This run uses the IHP SG13G2 PDK with a modified .lib file. The gates' delay, capacitance and power values were changed, so the results differ from those of the original IHP SG13G2. The other PDK files (.lef, .gds, wire RC) are unchanged.

[src/rtl/in_channel.sv]
// Host-to-machine input channel: a word FIFO filled by a valid/ready host port and drained
// by single-cycle "in" read requests that stall in a wait state while the buffer is empty.
module in_channel #(
  parameter int unsigned MemoryElementWidth = 12,
  parameter int unsigned NIn                = 16
) (
  input  logic                          clock,
  input  logic                          resetN,
  input  logic                          inValid,
  input  logic [MemoryElementWidth-1:0] inData,
  output logic                          inReady,
  input  logic                          rdReq,
  output logic                          rdAck,
  output logic [MemoryElementWidth-1:0] rdData,
  output logic                          rdWaiting,
  output logic [$clog2(NIn):0]          inSize,
  input  logic                          clear
);

  localparam int unsigned PtrW = $clog2(NIn);
  localparam logic [PtrW:0] Full = (PtrW + 1)'(NIn);

  typedef enum logic {StIdle, StWait} state_e;

  state_e                        r_state;
  logic [PtrW-1:0]               r_wr_ptr;
  logic [PtrW-1:0]               r_rd_ptr;
  logic [PtrW:0]                 r_size;
  logic                          r_ack;
  logic [MemoryElementWidth-1:0] r_data;
  logic [MemoryElementWidth-1:0] r_mem [NIn];

  logic w_empty;
  logic w_req;
  logic w_push;
  logic w_pop;

  assign w_empty = (r_size == '0);
  assign inReady = resetN && !clear && (r_size < Full);
  assign w_push  = inValid && inReady;
  // A request is only honoured in IDLE and never in the cycle its predecessor is acked.
  assign w_req   = rdReq && !r_ack && (r_state == StIdle);
  assign w_pop   = resetN && !clear && !w_empty && ((r_state == StWait) || w_req);

  assign rdAck     = r_ack;
  assign rdData    = r_data;
  assign rdWaiting = (r_state == StWait);
  assign inSize    = r_size;

  always_ff @(posedge clock) begin
    if (w_push) begin
      r_mem[r_wr_ptr] <= inData;
    end
  end

  always_ff @(posedge clock) begin
    if (!resetN) begin
      r_state  <= StIdle;
      r_wr_ptr <= '0;
      r_rd_ptr <= '0;
      r_size   <= '0;
      r_ack    <= 1'b0;
      r_data   <= '0;
    end else if (clear) begin
      r_state  <= StIdle;
      r_wr_ptr <= '0;
      r_rd_ptr <= '0;
      r_size   <= '0;
      r_ack    <= 1'b0;
    end else begin
      r_ack <= w_pop;
      if (w_push) begin
        r_wr_ptr <= r_wr_ptr + 1'b1;
      end
      if (w_pop) begin
        r_rd_ptr <= r_rd_ptr + 1'b1;
        r_data   <= r_mem[r_rd_ptr];
      end
      case ({w_push, w_pop})
        2'b10:   r_size <= r_size + 1'b1;
        2'b01:   r_size <= r_size - 1'b1;
        default: r_size <= r_size;
      endcase
      case (r_state)
        StIdle: if (w_req && w_empty) r_state <= StWait;
        StWait: if (w_pop) r_state <= StIdle;
        default: r_state <= StIdle;
      endcase
    end
  end

endmodule

[config.mk]
export PLATFORM = ihp-sg13g2
export DESIGN_NAME = in_channel
export DESIGN_NICKNAME = d
export VERILOG_FILES = /design/src/rtl/in_channel.sv
export SDC_FILE = /design/constraint.sdc
export NUM_CORES = 1
export LEC_CHECK = 0
export BUFFER_PORTS_ARGS = -buffer_cell sg13g2_buf_1
export CAP_MARGIN = 40
export CORE_ASPECT_RATIO = 1.75
export CORE_MARGIN = 30
export CORE_UTILIZATION = 50
export DETAILED_ROUTE_END_ITERATION = 7
export LIB_FILES = /design/modified/sg13g2_stdcell_typ_1p20V_25C.lib
export PLACE_DENSITY = 0.72
export SLEW_MARGIN = 20
export SYNTH_ARGS = -nofsm -noshare
export SYNTH_HDL_FRONTEND = slang
export SYNTH_SLANG_ARGS = --single-unit
[constraint.sdc]
create_clock -name clock -period 1.5 [get_ports clock]
set_clock_uncertainty 0.2 [all_clocks]
set_input_delay 0.45 -clock clock [delete_from_list [all_inputs] [get_ports clock]]
set_output_delay 0.45 -clock clock [all_outputs]
set_load 0.02 [all_outputs]
[ihp-sg13g2_excerpts/config.mk]
# Some lines of ihp-sg13g2/config.mk
# A value set with ?= is a default, which the design's own settings replace.
export DONT_USE_CELLS += \
sg13g2_lgcp_1 \
sg13g2_sighold \
sg13g2_slgcp_1 \
sg13g2_dfrbp_2
export IO_PLACER_V ?= Metal2
export IO_PLACER_H ?= Metal3
export CORE_MARGIN ?= 17.5
export PLACE_DENSITY ?= 0.65
export MIN_ROUTING_LAYER    ?= Metal2
export MAX_ROUTING_LAYER    ?= Metal5
[ihp-sg13g2_excerpts/tech.lef]
# Some lines of ihp-sg13g2/lef/sg13g2_tech.lef
LAYER Metal1
  TYPE ROUTING ;
  DIRECTION HORIZONTAL ;
  PITCH 0.42 ;
  WIDTH 0.16 ;
END Metal1
LAYER Metal2
  TYPE ROUTING ;
  DIRECTION VERTICAL ;
  PITCH 0.48 ;
  WIDTH 0.20 ;
END Metal2
LAYER Metal3
  TYPE ROUTING ;
  DIRECTION HORIZONTAL ;
  PITCH 0.42 ;
  WIDTH 0.20 ;
END Metal3
LAYER Metal4
  TYPE ROUTING ;
  DIRECTION VERTICAL ;
  PITCH 0.48 ;
  WIDTH 0.20 ;
END Metal4
LAYER Metal5
  TYPE ROUTING ;
  DIRECTION HORIZONTAL ;
  PITCH 0.42 ;
  WIDTH 0.20 ;
END Metal5
# Some lines of ihp-sg13g2/lef/sg13g2_stdcell.lef
SITE CoreSite
  CLASS CORE ;
  SIZE 0.48 BY 3.78 ;
END CoreSite
[ihp-sg13g2_excerpts/setRC.tcl]
# Some lines of ihp-sg13g2/setRC.tcl
# Resistance in kohm and capacitance in pF, per um of wire. Final timing uses extracted values instead.
set_layer_rc -layer Metal2 -resistance 2.53519E-03 -capacitance 1.69121E-04
set_layer_rc -layer Metal3 -resistance 1.54329E-03 -capacitance 1.82832E-04
set_layer_rc -layer Metal4 -resistance 6.31424E-04 -capacitance 1.66454E-04
set_layer_rc -layer Metal5 -resistance 6.84051E-04 -capacitance 8.57431E-05
set_wire_rc -signal -resistance 2.07259E-03 -capacitance 1.73072E-04
set_wire_rc -clock -resistance 2.48603E-03 -capacitance 1.44812E-04
[ihp-sg13g2_excerpts/modified/cells.lib]
/* modified .lib (not the original values) */
/* An excerpt, not the whole library; the values are the modified ones that the flow read. Cells:
   for some kinds of gate, the type with the most total area after synthesis of the first run. It
   also covers part of the worst setup path after layout of the first run. Some of that path's arcs
   have their delay table, with only the index points near the path's slews and loads. The other
   tables are samples, cut to their first index points. Everything else is left out. */
/* /design/modified/sg13g2_stdcell_typ_1p20V_25C.lib (modified) */
library (sg13g2_stdcell_typ_1p20V_25C) {
  delay_model : table_lookup;
  capacitive_load_unit (1,pf);
  leakage_power_unit : "1pW";
  time_unit : "1ns";
  voltage_unit : "1V";
  nom_voltage : 1.2;
  power_lut_template (POWER_7x7ds1) {
    variable_1 : input_transition_time;
    variable_2 : total_output_net_capacitance;
  }
  lu_table_template (TIMING_DELAY_7x7ds1) {
    variable_1 : input_net_transition;
    variable_2 : total_output_net_capacitance;
  }
  power_lut_template (passive_POWER_7x1ds1) {
    variable_1 : input_transition_time;
  }
  cell (sg13g2_a22oi_1) {
    area : 10.8486;
    cell_leakage_power : 209.686;
    pin (Y) {
      direction : "output";
      function : "!((A1*A2)+(B1*B2))";
      max_capacitance : 0.3;
      timing () {
        related_pin : "A1";
        timing_sense : negative_unate;
        timing_type : combinational;
        cell_rise (TIMING_DELAY_7x7ds1) {
          index_1 ("0.0186, 0.0966, 0.174");
          index_2 ("0.001, 0.0234, 0.039");
          values ( \
            "0.0378527, 0.129885, 0.193019", \
            "0.0574196, 0.153199, 0.216594", \
            "0.0690554, 0.172605, 0.236567" \
          );
        }
      }
    }
    pin (A1) {
      direction : "input";
      capacitance : 0.00245185;
    }
    pin (A2) {
      direction : "input";
      capacitance : 0.0024456;
    }
    pin (B1) {
      direction : "input";
      capacitance : 0.00239992;
    }
    pin (B2) {
      direction : "input";
      capacitance : 0.00238216;
    }
  }
  cell (sg13g2_and2_1) {
    area : 9.072;
    cell_leakage_power : 260.083;
    pin (X) {
      direction : "output";
      function : "(A*B)";
      max_capacitance : 0.3;
      timing () {
        related_pin : "A";
        timing_sense : positive_unate;
        timing_type : combinational;
        cell_rise (TIMING_DELAY_7x7ds1) {
          index_1 ("0.0186, 0.0966, 0.174");
          index_2 ("0.001, 0.0234, 0.039");
          values ( \
            "0.0550269, 0.112118, 0.148392", \
            "0.0817444, 0.139643, 0.175854", \
            "0.0992771, 0.157862, 0.19426" \
          );
        }
      }
    }
    pin (A) {
      direction : "input";
      capacitance : 0.00221203;
    }
    pin (B) {
      direction : "input";
      capacitance : 0.00220642;
    }
  }
  cell (sg13g2_buf_2) {
    area : 9.072;
    pin (X) {
      direction : "output";
      function : "A";
      max_capacitance : 0.6;
      timing () {
        related_pin : "A";
        timing_sense : positive_unate;
        timing_type : combinational;
        cell_fall (TIMING_DELAY_7x7ds1) {
          index_1 ("0.0186, 0.0966, 0.174");
          index_2 ("0.001, 0.0468");
          values ( \
            "0.066542, 0.133599", \
            "0.106088, 0.174562", \
            "0.132088, 0.202639" \
          );
        }
      }
    }
    pin (A) {
      direction : "input";
      capacitance : 0.00264545;
    }
  }
  cell (sg13g2_buf_8) {
    area : 23.5872;
    cell_leakage_power : 775.813;
    pin (X) {
      direction : "output";
      function : "A";
      max_capacitance : 2.4;
      timing () {
        related_pin : "A";
        timing_sense : positive_unate;
        timing_type : combinational;
        cell_rise (TIMING_DELAY_7x7ds1) {
          index_1 ("0.0186, 0.0966");
          index_2 ("0.001, 0.1872");
          values ( \
            "0.0608987, 0.140295", \
            "0.10211, 0.182788" \
          );
        }
      }
      internal_power () {
        related_pin : "A";
        rise_power (POWER_7x7ds1) {
          index_1 ("0.0186, 0.0966, 0.174");
          index_2 ("0.001, 0.1872, 0.312");
          values ( \
            "0.0527756, 0.0588115, 0.0591168", \
            "0.051736, 0.0559126, 0.0573567", \
            "0.0523856, 0.0550384, 0.0553682" \
          );
        }
      }
    }
    pin (A) {
      direction : "input";
      capacitance : 0.00865144;
    }
  }
  cell (sg13g2_dfrbpq_1) {
    area : 48.9888;
    cell_leakage_power : 1072.08;
    pin (Q) {
      direction : "output";
      function : "IQ";
      max_capacitance : 0.3;
      timing () {
        related_pin : "CLK";
        timing_sense : non_unate;
        timing_type : rising_edge;
        cell_rise (TIMING_DELAY_7x7ds1) {
          index_1 ("0.0186, 0.0966, 0.174");
          index_2 ("0.001, 0.0234");
          values ( \
            "0.106292, 0.150658", \
            "0.13184, 0.176597", \
            "0.149295, 0.19397" \
          );
        }
      }
    }
    pin (CLK) {
      direction : "input";
      capacitance : 0.00232653;
      internal_power () {
        rise_power (passive_POWER_7x1ds1) {
          index_1 ("0.0186, 0.0966, 0.174");
          values ( \
            "0.010384, 0.0100209, 0.0100457" \
          );
        }
      }
    }
    pin (D) {
      direction : "input";
      capacitance : 0.00119248;
    }
    pin (RESET_B) {
      direction : "input";
      capacitance : 0.00427279;
    }
    ff (IQ,IQN) {
      clear : "RESET_B'";
      clocked_on : "CLK";
      next_state : "D";
    }
  }
  cell (sg13g2_inv_1) {
    area : 5.4432;
    cell_leakage_power : 65.5233;
    pin (Y) {
      direction : "output";
      function : "!(A)";
      max_capacitance : 0.3;
      timing () {
        related_pin : "A";
        timing_sense : negative_unate;
        timing_type : combinational;
        cell_rise (TIMING_DELAY_7x7ds1) {
          index_1 ("0.0186, 0.0966, 0.174");
          index_2 ("0.001, 0.0234, 0.039");
          values ( \
            "0.0137783, 0.0568809, 0.0858518", \
            "0.0266884, 0.0853439, 0.115469", \
            "0.0331377, 0.10789, 0.141529" \
          );
        }
      }
    }
    pin (A) {
      direction : "input";
      capacitance : 0.00232263;
    }
  }
  cell (sg13g2_mux2_1) {
    area : 18.144;
    cell_leakage_power : 349.801;
    pin (X) {
      direction : "output";
      function : "(!S*A0)+(S*A1)";
      max_capacitance : 0.3;
      timing () {
        related_pin : "A0";
        timing_sense : positive_unate;
        timing_type : combinational;
        cell_rise (TIMING_DELAY_7x7ds1) {
          index_1 ("0.0186, 0.0966");
          index_2 ("0.001, 0.0234, 0.039");
          values ( \
            "0.0730967, 0.138437, 0.179507", \
            "0.105955, 0.171603, 0.212762" \
          );
        }
      }
      internal_power () {
        related_pin : "S";
        rise_power (POWER_7x7ds1) {
          index_1 ("0.0186, 0.0966, 0.174");
          index_2 ("0.001, 0.0234");
          values ( \
            "0.00962138, 0.0100248", \
            "0.00952456, 0.00990753", \
            "0.00949148, 0.00979941" \
          );
        }
      }
    }
    pin (A0) {
      direction : "input";
      capacitance : 0.00222444;
    }
    pin (A1) {
      direction : "input";
      capacitance : 0.00230769;
    }
    pin (S) {
      direction : "input";
      capacitance : 0.00404025;
    }
  }
  cell (sg13g2_nand2b_1) {
    area : 9.072;
    cell_leakage_power : 163.345;
    pin (Y) {
      direction : "output";
      function : "!(!A_N*B)";
      max_capacitance : 0.3;
    }
    pin (A_N) {
      direction : "input";
      capacitance : 0.00177132;
    }
    pin (B) {
      direction : "input";
      capacitance : 0.00239004;
    }
  }
  cell (sg13g2_nand2b_2) {
    area : 14.5152;
    pin (Y) {
      direction : "output";
      function : "!(!A_N*B)";
      max_capacitance : 0.6;
      timing () {
        related_pin : "A_N";
        timing_sense : positive_unate;
        timing_type : combinational;
        cell_fall (TIMING_DELAY_7x7ds1) {
          index_1 ("0.0186, 0.0966");
          index_2 ("0.001, 0.0468");
          values ( \
            "0.0934771, 0.208939", \
            "0.13585, 0.25156" \
          );
        }
      }
    }
    pin (A_N) {
      direction : "input";
      capacitance : 0.00173775;
    }
    pin (B) {
      direction : "input";
      capacitance : 0.00443637;
    }
  }
  cell (sg13g2_nor2_1) {
    area : 7.2576;
    cell_leakage_power : 172.481;
    pin (Y) {
      direction : "output";
      function : "!(A+B)";
      max_capacitance : 0.3;
    }
    pin (A) {
      direction : "input";
      capacitance : 0.0026758;
    }
    pin (B) {
      direction : "input";
      capacitance : 0.00256877;
    }
  }
  cell (sg13g2_nor2_2) {
    area : 10.8864;
    pin (Y) {
      direction : "output";
      function : "!(A+B)";
      max_capacitance : 0.3;
      timing () {
        related_pin : "A";
        timing_sense : negative_unate;
        timing_type : combinational;
        cell_rise (TIMING_DELAY_7x7ds1) {
          index_1 ("0.0186, 0.0966");
          index_2 ("0.001, 0.0234");
          values ( \
            "0.0338794, 0.0913346", \
            "0.0539462, 0.117732" \
          );
        }
      }
    }
    pin (A) {
      direction : "input";
      capacitance : 0.00510692;
    }
    pin (B) {
      direction : "input";
      capacitance : 0.0049318;
    }
  }
  cell (sg13g2_o21ai_1) {
    area : 9.072;
    cell_leakage_power : 253.28;
    pin (Y) {
      direction : "output";
      function : "!((A1+A2)*B1)";
      max_capacitance : 0.3;
      timing () {
        related_pin : "A1";
        timing_sense : negative_unate;
        timing_type : combinational;
        cell_rise (TIMING_DELAY_7x7ds1) {
          index_1 ("0.0186, 0.0966");
          index_2 ("0.001, 0.0234, 0.039");
          values ( \
            "0.0407733, 0.136412, 0.2019", \
            "0.0581625, 0.15618, 0.22184" \
          );
        }
      }
    }
    pin (A1) {
      direction : "input";
      capacitance : 0.0030344;
    }
    pin (A2) {
      direction : "input";
      capacitance : 0.00300654;
    }
    pin (B1) {
      direction : "input";
      capacitance : 0.00288867;
    }
  }
  cell (sg13g2_or4_1) {
    area : 14.5152;
    cell_leakage_power : 136.52;
    pin (X) {
      direction : "output";
      function : "(A+B+C+D)";
      max_capacitance : 0.3;
      timing () {
        related_pin : "A";
        timing_sense : positive_unate;
        timing_type : combinational;
        cell_rise (TIMING_DELAY_7x7ds1) {
          index_1 ("0.0186, 0.0966, 0.174");
          index_2 ("0.001, 0.0234");
          values ( \
            "0.0533645, 0.108381", \
            "0.0873977, 0.142293", \
            "0.110915, 0.166786" \
          );
        }
      }
    }
    pin (A) {
      direction : "input";
      capacitance : 0.00201852;
    }
    pin (B) {
      direction : "input";
      capacitance : 0.00194778;
    }
    pin (C) {
      direction : "input";
      capacitance : 0.00192222;
    }
    pin (D) {
      direction : "input";
      capacitance : 0.00185819;
    }
  }
  cell (sg13g2_tiehi) {
    area : 7.2576;
    cell_leakage_power : 92.9058;
    pin (L_HI) {
      direction : "output";
      function : "1";
    }
  }
  cell (sg13g2_xnor2_1) {
    area : 14.5152;
    cell_leakage_power : 340.842;
    pin (Y) {
      direction : "output";
      function : "!(A^B)";
      max_capacitance : 0.3;
      timing () {
        related_pin : "A";
        timing_sense : non_unate;
        timing_type : combinational;
        cell_rise (TIMING_DELAY_7x7ds1) {
          index_1 ("0.0186, 0.0966");
          index_2 ("0.001, 0.0234, 0.039");
          values ( \
            "0.056028, 0.192007, 0.284637", \
            "0.0843959, 0.22514, 0.318145" \
          );
        }
      }
    }
    pin (A) {
      direction : "input";
      capacitance : 0.00562179;
    }
    pin (B) {
      direction : "input";
      capacitance : 0.00508831;
    }
  }
}
# results with the modified .lib
---- After elaboration in Yosys (flattened, before gate mapping) ----
Memories as Yosys holds them, arrays and structs flattened. A register that Yosys moved wholly into a read port is not among the register bits.
Cells that the tools add are included.
Widths: inputs -> output; s select.
word-level totals
  register bits after elaboration ......... 15
  latch bits .............................. 0
  RAM bits ................................ 192
  bits in read-only memories .............. 0
  input bits .............................. 17
  output and inout port bits .............. 20
  word-level logic and storage cells ...... 39
  memories ................................ 1
memories
  memory  depth  bits a word  read ports  clocked after Yosys merged registers in  wr ports  RTL line  RTL
  r_mem   16     12           1           1                                        1         31        logic [MemoryElementWidth-1:0] r_mem [NIn];
cells by class
  $add $sub $neg .......................... 4
  multipliers ............................. 0
  divide/modulo/power cells ............... 0
  order comparisons ....................... 1
  eq/ne operators ......................... 2
  shifts and indexed selects .............. 0
  muxes and demuxes ....................... 6
  bitwise gates (word level) .............. 3
  reductions and logical operators ........ 17
operators by type and width
  kind                 count
  $pmux 5 s2           1
  $add 4x1->4 const B  2
  $logic_and 1x1->1    8
  $add 5x1->5 const B  1
  $logic_not 5->1      1
  $lt 5x5->1 const B   1
  $sub 5x1->5 const B  1
  $logic_not 1->1      4
  $mux 1               4
  $not 1->1            3
  $eq 2x1->1 const B   1
  $eq 2x2->1 const B   1
  $pmux 1 s2           1
  $reduce_and 2->1     1
  $reduce_bool 2->1    1
  $reduce_or 2->1      1
  $logic_or 1x1->1     1

---- Depth between registers and ports, before layout ----
Gate-level depths: netlist of the first run.
  depth in word-level cells ............... 7
  mapped depth ............................ 10

---- Worst setup path after synthesis of the first run ----
Ideal clock, no wire load.
  kind .................................... input to register
  from .................................... in resetN
  to ...................................... mem r_mem[13][10]
  library setup time ...................... 0.082 ns
  data arrival time ....................... 1.153 ns
  data required time ...................... 1.218 ns
  setup slack ............................. 0.064 ns
  cell stages on the path ................. 7
  path buffers ............................ 2
  cell sequence ........................... nor2b_2 -> nand2_2 -> nor4_2 -> and3_1 -> buf_8 -> buf_16 -> mux2_1
on the way
  cells in the longest elaborated chain, start to end .. 5
ends and longest elaborated chain
  element                          RTL line  RTL
  start: declaration               8         input logic resetN,
  $logic_and 1x1->1 (2 in series)  39        assign inReady = resetN && !clear && (r_size < Full);
  $logic_and 1x1->1                40        assign w_push = inValid && inReady;
  $mux 1                           51        if (w_push) begin
  $mux 1 (not written as such)     52        r_mem[r_wr_ptr] <= inData;
  end: declaration                 31
No other way between the ends.

---- Worst setup path after layout of the first run ----
  from .................................... in clear
  to ...................................... out inReady
on the way
  cells in the longest elaborated chain, start to end .. 3
ends and longest elaborated chain
  element                          RTL line  RTL
  start: declaration               17        input logic clear
  $logic_not 1->1                  39
  $logic_and 1x1->1 (2 in series)  39
  end: declaration                 11        output logic inReady,
No other way between the ends.

---- Cells and area after synthesis of the first run, for the excerpt's cell types ----
cells by type
  cell                           count  area (sq um)
  dfrbpq_1                       219    10728.5
  mux2_1                         194    3519.9
  buf_8                          15     353.8
  a22oi_1                        25     271.2
  nand2b_1                       15     136.1
  nor2_1                         18     130.6
  xnor2_1                        7      101.6
  buf_2                          11     99.8
  and2_1                         10     90.7
  nor2_2                         6      65.3
  o21ai_1                        5      45.4
  inv_1                          6      32.7
  nand2b_2                       1      14.5
  or4_1                          1      14.5
  tiehi                          1      7.3
  types not in the excerpt (20)  164    3128.0
  total                          698    18740.0

---- Slew, load and delay along the final worst setup path of the first run ----
With extracted wires. A load is pins plus wire; the timer also models wire resistance, so a delay can differ from the table's value at that load.
start of the path
  kind .................................... input to output
  arrival at the input port ............... 0.4500 ns
arc by arc
  cell      arc     transitions  input wire delay (ns)  input slew (ns)  fanout  output load (pF)  arc delay (ns)
  buf_2     A->X    fall->fall   0.0001                 0.0002           2       0.0078            0.0672
  nand2b_2  A_N->Y  fall->fall   0.0001                 0.0266           2       0.0126            0.1271
  nor2_2    A->Y    fall->rise   0.0002                 0.0614           2       0.0134            0.0784
  buf_8     A->X    rise->rise   0.0002                 0.0628           1       0.0227            0.0935
at the end point
  data arrival time ....................... 0.8170 ns
  data required time ...................... 0.8500 ns
  setup slack ............................. 0.0330 ns

# results with the modified .lib
==> report_table.html, run 1 <==
<table>
<tr><th>Metric</th><th>Value</th></tr>
<tr><th colspan="2">Floorplanning</th></tr>
<tr><td>Die extent in x</td><td>206 um</td></tr>
<tr><td>Number of top-level pins</td><td>37</td></tr>
<tr><td>Core ar.</td><td>37000 um^2</td></tr>
<tr><td>Die Y-Extent</td><td>316 um</td></tr>
<tr><td>Std cell rows</td><td>67</td></tr>
<tr><td>Number of tap cells inserted</td><td>0</td></tr>
<tr><td>Die Area</td><td>65200 um^2</td></tr>
<tr><td>Starting density of the core</td><td>50.7%</td></tr>
<tr><th colspan="2">Detailed routing</th></tr>
<tr><td>Number of detailed-route iterations in the first pass</td><td>7</td></tr>
<tr><td>WL Metal2</td><td>17500 um</td></tr>
<tr><td>Antenna violation net count after detailed routing</td><td>0</td></tr>
<tr><td>DRC violations left</td><td>0</td></tr>
<tr><td>WL final</td><td>30400 um</td></tr>
<tr><td>WL/cell</td><td>29.6 um</td></tr>
<tr><td>Detailed router's first-iteration violation count</td><td>249</td></tr>
<tr><td>Number of vias after detailed routing</td><td>5963</td></tr>
<tr><td>Drt via density</td><td>5.81</td></tr>
<tr><td>Metal3 wire length</td><td>12500 um</td></tr>
<tr><td>Routed wl Metal4</td><td>326 um</td></tr>
<tr><th colspan="2">Clock network</th></tr>
<tr><td>CTS Buf Count</td><td>33</td></tr>
<tr><td>Clock slew at reported path FFs</td><td>0.03 ns</td></tr>
<tr><td>Clock root buffer</td><td>sg13g2_buf_8</td></tr>
<tr><td>Sinks on the clock net</td><td>219</td></tr>
<tr><td>CTS Buffer Depth</td><td>3</td></tr>
<tr><td>Clock tree from TritonCTS</td><td>done</td></tr>
<tr><td>CTS H-tree depth</td><td>2</td></tr>
<tr><td>Clock latency reported for the late side of the worst-skew pair</td><td>0.33 ns</td></tr>
<tr><th colspan="2">Finish</th></tr>
<tr><td>Fraction of layout instances using a drive strength above 1</td><td>10.0%</td></tr>
<tr><td>Number of nets in the final layout</td><td>1044</td></tr>
<tr><td>Design area</td><td>22200 um^2</td></tr>
<tr><td>Antenna Diode Count</td><td>0</td></tr>
<tr><td>Commonest cells after routing, fill and taps aside</td><td>219 x sg13g2_tiehi, 218 x sg13g2_dfrbpq_1, 194 x sg13g2_mux2_1, 104 x sg13g2_buf_1, 48 x sg13g2_mux4_1</td></tr>
<tr><td>Most common library cell in the layout ignoring fill and taps</td><td>sg13g2_tiehi</td></tr>
<tr><td>Post-route insts no fill</td><td>1026</td></tr>
<tr><td>Area overhead of the layout relative to synthesis</td><td>18.6%</td></tr>
<tr><td>Filler Cells Inserted</td><td>1811</td></tr>
<tr><td>Core utilization of the finished layout</td><td>60.1%</td></tr>
<tr><th colspan="2">Critical path</th></tr>
<tr><td>Depth of the worst register-to-register path</td><td>6</td></tr>
<tr><td>Required time at the endpoint of the critical path</td><td>0.85 ns</td></tr>
<tr><td>Worst reg2reg path endpoint</td><td>rdData[1]$_SDFFE_PN0P_</td></tr>
<tr><td>Worst path cell trace</td><td>buf_2, nand2b_2, nor2_2, buf_8</td></tr>
<tr><td>Arrival time of data at the critical path endpoint</td><td>0.82 ns</td></tr>
<tr><td>Cell at the slowest stage of the critical path</td><td>sg13g2_nand2b_2</td></tr>
<tr><td>Launch instance of the worst register-to-register path</td><td>r_rd_ptr[0]$_SDFFE_PP0P_</td></tr>
<tr><td>Type of origin of the critical path</td><td>primary input</td></tr>
<tr><td>Worst R2R Setup Slack</td><td>0.24 ns</td></tr>
<tr><td>Kind of critical path</td><td>primary input to output pin</td></tr>
<tr><td>Slowest Stage Delay on Critical Path</td><td>0.13 ns</td></tr>
<tr><td>Critical path peak fanout</td><td>2</td></tr>
<tr><td>Endpoint type of the worst setup path</td><td>output pin</td></tr>
<tr><th colspan="2">Synth</th></tr>
<tr><td>Average cell area after synthesis</td><td>26.8 um^2</td></tr>
<tr><td>Register area share after synthesis</td><td>57.2%</td></tr>
<tr><td>Synth cell types</td><td>35</td></tr>
<tr><td>Register bit count reported by yosys</td><td>219</td></tr>
<tr><td>Mapped Area</td><td>18700 um^2</td></tr>
<tr><td>Warning count from the yosys run</td><td>1</td></tr>
<tr><td>Gate Count Post-Synth</td><td>698</td></tr>
<tr><th colspan="2">Global route</th></tr>
<tr><td>Total grt overflow</td><td>0</td></tr>
<tr><td>Via count of the first global-routing pass</td><td>6522</td></tr>
<tr><td>Largest net degree at the start of global routing</td><td>9</td></tr>
<tr><td>Global-route total usage across every layer</td><td>6.24%</td></tr>
<tr><td>Antenna violations before repair</td><td>0</td></tr>
<tr><td>First-pass GRT wire length</td><td>47100 um</td></tr>
<tr><th colspan="2">STA</th></tr>
<tr><td>Number of max-fanout violations in the final report</td><td>0</td></tr>
<tr><td>Fmax</td><td>682 MHz</td></tr>
<tr><td>Slew at the pin closest to its max-slew limit</td><td>0.256 ns</td></tr>
<tr><td>Time the worst path needs with I/O delays and setup</td><td>1.47 ns</td></tr>
<tr><td>Slew Limit Fails</td><td>0</td></tr>
<tr><td>Total of endpoints with negative setup slack in the final report</td><td>0</td></tr>
<tr><td>Worst path setup slack after routing</td><td>0.0329 ns</td></tr>
<tr><td>Final period utilization</td><td>97.8%</td></tr>
<tr><td>Count of endpoints failing hold in the final timing report</td><td>0</td></tr>
<tr><td>Setup TNS</td><td>0 ns</td></tr>
<tr><td>Max transition margin</td><td>89.8%</td></tr>
<tr><td>Worst hold slack across all endpoints</td><td>0.0180 ns</td></tr>
<tr><td>Setup repair after global routing missed its margin</td><td>false</td></tr>
<tr><th colspan="2">Run</th></tr>
<tr><td>MaxCap Viol Count</td><td>0</td></tr>
<tr><th colspan="2">Placed design</th></tr>
<tr><td>Worst-case setup slack after placement</td><td>-0.170 ns</td></tr>
<tr><td>PortBufs</td><td>36</td></tr>
<tr><td>Final RePlAce weighted congestion</td><td>0.475</td></tr>
<tr><td>Placed cell area</td><td>20800 um^2</td></tr>
<tr><td>Detailed Place HPWL</td><td>23100 um</td></tr>
<tr><td>Number of cells in the design after placement</td><td>991</td></tr>
<tr><th colspan="2">Hold path</th></tr>
<tr><td>Min-delay worst type</td><td>flip-flop to flip-flop</td></tr>
<tr><td>Worst hold path cell count</td><td>1</td></tr>
<tr><td>Hold_sp</td><td>inSize[3]$_SDFFE_PP0P_</td></tr>
<tr><td>Hold Path Sink</td><td>inSize[3]$_SDFFE_PP0P_</td></tr>
<tr><th colspan="2">Power and ir drop</th></tr>
<tr><td>Fraction of power consumed by sequential logic</td><td>55.4%</td></tr>
<tr><td>Leakage</td><td>1700 nW</td></tr>
<tr><td>Overall power consumption</td><td>13.9 mW</td></tr>
<tr><td>Clock power share</td><td>41.4%</td></tr>
<tr><td>Power density over the cells</td><td>627 nW/um^2</td></tr>
<tr><td>VDD IR-drop max</td><td>11.4 mV</td></tr>
<tr><td>Net switching power of the design</td><td>1.81 mW</td></tr>
<tr><td>Internal power</td><td>12.1 mW</td></tr>
<tr><td>Net Sw Frac</td><td>13.0%</td></tr>
<tr><td>Combinational power share</td><td>3.3%</td></tr>
<tr><th colspan="2">Status</th></tr>
<tr><td>Outcome</td><td>complete, no violations</td></tr>
</table>
[Yosys cell counts (all sizes together)]
master,n,share of area (%)
xnor2,7,0.54
xor2,5,0.39
nor2b,7,0.40
nand2b,16,0.80
nand3,15,0.73
or4,1,0.077
tiehi,1,0.039
dfrbpq,219,57
nand3b,2,0.14
o21ai,5,0.24
nand4,3,0.17
nor4,2,0.23
a21oi,14,0.71
a221oi,1,0.077
nor3,1,0.048
mux4,48,9.8
and3,2,0.14
a22oi,25,1.4
nor2,24,1.0
and2,10,0.48
buf,79,5.8
inv,7,0.23
a21o,1,0.068
nand2,9,0.37
mux2,194,19
[how the worst max path moves through the flow]
stage | startpoint | endpoint | slack, ns | depth (start not counted)
after CTS | clear | inReady | 0.01 | 4
after detailed placement | resetN | r_mem[12][1]$_DFFE_PP_ | -0.17 | 7
after global placement | resetN | r_mem[12][5]$_DFFE_PP_ | -0.16 | 7
after floorplan | resetN | r_mem[13][10]$_DFFE_PP_ | 0.06 | 7
after global routing | clear | inReady | 0.004 | 4
final | clear | inReady | 0.03 | 4
[kinds of logic (layout without fill, tap and decap cells)]
kind of cell / after synthesis / in the layout / synth area share (%)
xor gates and xnor gates: 12 / 12 / 0.929
DFF: 219 / 219 / 57.2
muxes: 242 / 242 / 28.5
AOI/OAI and AO/OA: 46 / 46 / 2.54
buffers and inverters: 86 / 196 / 6.07
and+or+nand+nor: 92 / 92 / 4.63
other: 1 / 219 / 0.0387
[final cells by class]
class | instances | area [um^2] | area share [%]
Timing Repair Buffer | 155 | 1590 | 7.14
Multi-Input combinational cell | 392 | 6880 | 30.9
Clock buffer | 33 | 1390 | 6.24
Tie cell | 219 | 1590 | 7.15
Clock inverter | 1 | 10.9 | 0.0490
Sequential cell | 219 | 10700 | 48.3
Inverter | 7 | 43.5 | 0.196
[state kept, by name, indices dropped and copies added, names as in the netlist]
| signal | cells |
|---|---|
| inSize | 5 |
| rdWaiting | 1 |
| rdAck | 1 |
| r_mem | 192 |
| r_wr_ptr | 4 |
| r_rd_ptr | 4 |
| rdData | 12 |
[layer usage]
metal   part of all wire [%]  global-route usage [%]  vias up
Metal1                     -                       -     3196
Metal2                    58                    16.4     2710
Metal3                    41                    9.29       57
Metal4                   1.1                       0        0
Metal5                     0                       0        -
[timing repair]
item / CTS / global route
resized for setup: 2 / 5
setup buffers: 1 / 0
hold buffers: 0 / 0
pin swaps: 0 / 1
setup endpoints to repair: 1 / 1
[worst max-delay path, delay by kind of cell]
kind	cells	cell delay, ns
and+or+nand+nor	2	0.21
buffers and inverters	2	0.16
[power groups by stage]
| stage | clock [mW] | sequential [mW] | combinational (mW) |
|---|---|---|---|
| floorplan | 0 | 7.77 | 0.344 |
| global placement | 0 | 7.78 | 0.436 |
| detailed placement | 0 | 7.78 | 0.443 |
| CTS | 5.80 | 7.72 | 0.447 |
| global route | 6.00 | 7.73 | 0.506 |
| finish | 5.76 | 7.72 | 0.455 |
Power figures use the tool's default switching activity.
==> run 2: changes to the inputs <==
- CORE_ASPECT_RATIO: 1.75 -> not set
- CTS_CLUSTER_SIZE: not set -> 7
# results with the modified .lib
==> report_table.html, run 2 (synthesis gave the netlist of run 1 again) <==
<table>
<tr><th>Metric</th><th>Value</th></tr>
<tr><th colspan="2">Status</th></tr>
<tr><td>Outcome</td><td>complete, no violations</td></tr>
<tr><th colspan="2">Critical path</th></tr>
<tr><td>Endpoint type of the worst setup path</td><td>output pin</td></tr>
<tr><td>Arrival time of data at the critical path endpoint</td><td>0.82 ns (about the same)</td></tr>
<tr><td>Critical path peak fanout</td><td>2 (unchanged)</td></tr>
<tr><td>Slowest Stage Delay on Critical Path</td><td>0.12 ns (about the same)</td></tr>
<tr><td>Worst R2R Setup Slack</td><td>0.21 ns (-0.03 ns)</td></tr>
<tr><td>Type of origin of the critical path</td><td>primary input</td></tr>
<tr><td>Cell at the slowest stage of the critical path</td><td>sg13g2_nand2b_1</td></tr>
<tr><td>Worst path cell trace</td><td>buf_2, nand2b_1, nor2_2, buf_8</td></tr>
<tr><td>Kind of critical path</td><td>primary input to output pin</td></tr>
<tr><td>Required time at the endpoint of the critical path</td><td>0.85 ns (about the same)</td></tr>
<tr><th colspan="2">Clock network</th></tr>
<tr><td>Clock tree from TritonCTS</td><td>done</td></tr>
<tr><td>Sinks on the clock net</td><td>219 (unchanged)</td></tr>
<tr><td>CTS Buf Count</td><td>41 (+24%)</td></tr>
<tr><td>CTS H-tree depth</td><td>3 (+1)</td></tr>
<tr><td>Clock slew at reported path FFs</td><td>0.02 ns (about the same)</td></tr>
<tr><td>CTS Buffer Depth</td><td>3 (unchanged)</td></tr>
<tr><td>Clock root buffer</td><td>sg13g2_buf_8</td></tr>
<tr><td>Number of buffers inserted by hold repair at cts</td><td>0 (unchanged)</td></tr>
<tr><td>Clock latency reported for the late side of the worst-skew pair</td><td>0.32 ns (about the same)</td></tr>
<tr><th colspan="2">Floorplanning</th></tr>
<tr><td>Die Y-Extent</td><td>254 um (-20%)</td></tr>
<tr><td>Die extent in x</td><td>254 um (+23%)</td></tr>
<tr><td>Core ar.</td><td>37200 um^2 (+0.66%)</td></tr>
<tr><td>Number of tap cells inserted</td><td>0 (unchanged)</td></tr>
<tr><td>Std cell rows</td><td>51 (-24%)</td></tr>
<tr><td>Number of top-level pins</td><td>37 (unchanged)</td></tr>
<tr><td>Starting density of the core</td><td>50.4% (-0.33 points)</td></tr>
<tr><td>Die Area</td><td>64300 um^2 (-1.4%)</td></tr>
<tr><th colspan="2">STA</th></tr>
<tr><td>Setup repair after global routing missed its margin</td><td>false</td></tr>
<tr><td>Number of max-fanout violations in the final report</td><td>0 (unchanged)</td></tr>
<tr><td>Fmax</td><td>682 MHz (about the same)</td></tr>
<tr><td>Slew at the pin closest to its max-slew limit</td><td>0.236 ns (-0.0201 ns)</td></tr>
<tr><td>Max transition margin</td><td>90.6% (+0.80 points)</td></tr>
<tr><td>Total of endpoints with negative setup slack in the final report</td><td>0 (unchanged)</td></tr>
<tr><td>Slew Limit Fails</td><td>0 (unchanged)</td></tr>
<tr><td>Time the worst path needs with I/O delays and setup</td><td>1.47 ns (-0.000428 ns)</td></tr>
<tr><td>Count of endpoints failing hold in the final timing report</td><td>0 (unchanged)</td></tr>
<tr><td>Final period utilization</td><td>97.8% (about the same)</td></tr>
<tr><th colspan="2">Detailed routing</th></tr>
<tr><td>Metal3 wire length</td><td>14600 um (+16%)</td></tr>
<tr><td>Detailed router's first-iteration violation count</td><td>238 (-4.4%)</td></tr>
<tr><td>WL Metal2</td><td>17000 um (-3.1%)</td></tr>
<tr><td>Drt via density</td><td>5.81 (-0.12%)</td></tr>
<tr><td>Number of vias after detailed routing</td><td>6014 (+0.86%)</td></tr>
<tr><td>Number of detailed-route iterations in the first pass</td><td>4 (-3)</td></tr>
<tr><td>DRC violations left</td><td>0 (unchanged)</td></tr>
<tr><td>Antenna violation net count after detailed routing</td><td>0 (unchanged)</td></tr>
<tr><td>WL/cell</td><td>30.9 um (+4.3%)</td></tr>
<tr><td>Routed wl Metal4</td><td>431 um (+32%)</td></tr>
<tr><td>WL final</td><td>32000 um (+5.3%)</td></tr>
<tr><th colspan="2">Finish</th></tr>
<tr><td>Antenna Diode Count</td><td>0 (unchanged)</td></tr>
<tr><td>Area used by multi-input combinational logic</td><td>6870 um^2 (about the same)</td></tr>
<tr><td>Sequential cell area</td><td>10700 um^2 (unchanged)</td></tr>
<tr><td>Fraction of layout instances using a drive strength above 1</td><td>12.2% (+2.1 points)</td></tr>
<tr><td>Commonest cells after routing, fill and taps aside</td><td>219 x sg13g2_tiehi, 218 x sg13g2_dfrbpq_1, 194 x sg13g2_mux2_1, 90 x sg13g2_buf_1, 48 x sg13g2_mux4_1</td></tr>
<tr><td>Post-route insts no fill</td><td>1036 (+0.97%)</td></tr>
<tr><td>Number of nets in the final layout</td><td>1054 (+0.96%)</td></tr>
<tr><td>Largest register FFs</td><td>192 (unchanged)</td></tr>
<tr><td>Most common library cell in the layout ignoring fill and taps</td><td>sg13g2_tiehi</td></tr>
<tr><td>Filler Cells Inserted</td><td>1723 (-4.9%)</td></tr>
<tr><td>Core utilization of the finished layout</td><td>61.1% (+0.94 points)</td></tr>
<tr><td>Area overhead of the layout relative to synthesis</td><td>21.3%</td></tr>
<tr><td>Most flop-heavy register</td><td>r_mem</td></tr>
<tr><th colspan="2">Global route</th></tr>
<tr><td>Largest net degree at the start of global routing</td><td>9 (unchanged)</td></tr>
<tr><td>First-pass GRT wire length</td><td>49200 um (+4.5%)</td></tr>
<tr><td>Total grt overflow</td><td>0 (unchanged)</td></tr>
<tr><td>Global-route total usage across every layer</td><td>6.60% (+0.36 points)</td></tr>
<tr><td>Antenna violations before repair</td><td>0 (unchanged)</td></tr>
<tr><td>Via count of the first global-routing pass</td><td>6692 (+2.6%)</td></tr>
<tr><th colspan="2">Power and ir drop</th></tr>
<tr><td>Power density over the cells</td><td>657 nW/um^2 (+4.8%)</td></tr>
<tr><td>Leakage</td><td>1710 nW (+0.70%)</td></tr>
<tr><td>Net Sw Frac</td><td>13.1% (+0.061 points)</td></tr>
<tr><td>VDD IR-drop max</td><td>10.3 mV (-9.5%)</td></tr>
<tr><td>Internal power</td><td>13.0 mW (+7.1%)</td></tr>
<tr><td>Fraction of power consumed by sequential logic</td><td>51.7% (-3.7 points)</td></tr>
<tr><td>Combinational power share</td><td>3.3% (about the same)</td></tr>
<tr><td>Clock power share</td><td>44.9% (+3.5 points)</td></tr>
<tr><td>Net switching power of the design</td><td>1.95 mW (+7.7%)</td></tr>
<tr><th colspan="2">Placed design</th></tr>
<tr><td>Number of cells in the design after placement</td><td>986 (-0.50%)</td></tr>
<tr><td>Detailed Place HPWL</td><td>23700 um (+2.7%)</td></tr>
<tr><td>Final RePlAce weighted congestion</td><td>0.498 (+4.8%)</td></tr>
<tr><td>PortBufs</td><td>36 (unchanged)</td></tr>
<tr><th colspan="2">Hold path</th></tr>
<tr><td>Min-delay worst type</td><td>flip-flop to flip-flop</td></tr>
<tr><th colspan="2">Run</th></tr>
<tr><td>MaxCap Viol Count</td><td>0 (unchanged)</td></tr>
</table>
## run 2: cell count changes in the layout (fill, tap and decap cells not counted)
cell and change:
sg13g2_buf_8 +16, sg13g2_buf_1 -14, sg13g2_buf_2 +8, sg13g2_buf_16 +5, sg13g2_buf_4 -5, sg13g2_nand2b_1 +1
sg13g2_nand2b_2 -1
## run 2: final timing paths
kind | cells after the start | from | end
max | 4 | clear | inReady
min | 2 | r_wr_ptr[3]$_SDFFE_PP0P_ | r_wr_ptr[3]$_SDFFE_PP0P_
max reg2reg | 5 | r_rd_ptr[0]$_SDFFE_PP0P_ | rdData[1]$_SDFFE_PN0P_
min reg2reg | 2 | r_wr_ptr[3]$_SDFFE_PP0P_ | r_wr_ptr[3]$_SDFFE_PP0P_
## run 2: area by class of cell
class | instances | area share, %
Clock buffer | 41 | 7.32
Clock inverter | 1 | 0.0479
Inverter | 7 | 0.192
Multi-Input combinational cell | 392 | 30.2
Sequential cell | 219 | 47.2
Tie cell | 219 | 6.99
Timing Repair Buffer | 157 | 7.98
## run 2: worst max-delay path, delay by kind of cell
| family | cells | cell delay (ns) |
|---|---|---|
| buf+inv | 2 | 0.17 |
| simple gates | 2 | 0.20 |
## run 2: power by group through the flow
stage	clock [mW]	combinational, mW	sequential (mW)
4_1_cts	6.75	0.491	7.73
3_5_place_dp	0	0.477	7.79
3_3_place_gp	0	0.471	7.79
2_1_floorplan	0	0.344	7.77
6_report	6.71	0.498	7.72
5_1_grt	6.95	0.552	7.74
## run 2: per-stage QoR
| step | hold WS (ns) | cell area [um^2] | setup TNS [ns] | setup slack, ns | power, mW |
|---|---|---|---|---|---|
| floorplan | 0.0224 | 20300 | 0 | 0.0642 | 8.11 |
| global placement | -0.00443 | 21000 | -22.81 | -0.152 | 8.26 |
| detailed placement | 0.00731 | 21000 | -29.26 | -0.186 | 8.26 |
| CTS | 0.0133 | 22700 | 0 | 0.0339 | 15.0 |
| global route | 0.0270 | 22700 | 0 | 0.0117 | 15.2 |
| finish | 0.0129 | 22700 | 0 | 0.0334 | 14.9 |
## run 2: what timing repair did
item / CTS / global route
pin swaps: 1 / 1
setup endpoints to repair: 1 / 3
resized for setup: 3 / 4
setup buffers: 11 / 0
gates cloned: 0 / 0
## run 2: per-layer routing
layer	vias to the layer above	track usage [%]	share of wire [%]
Metal5	-	0	0
Metal4	0	0	1.3
Metal1	3210	-	-
Metal3	48	10.8	46
Metal2	2756	16.1	53
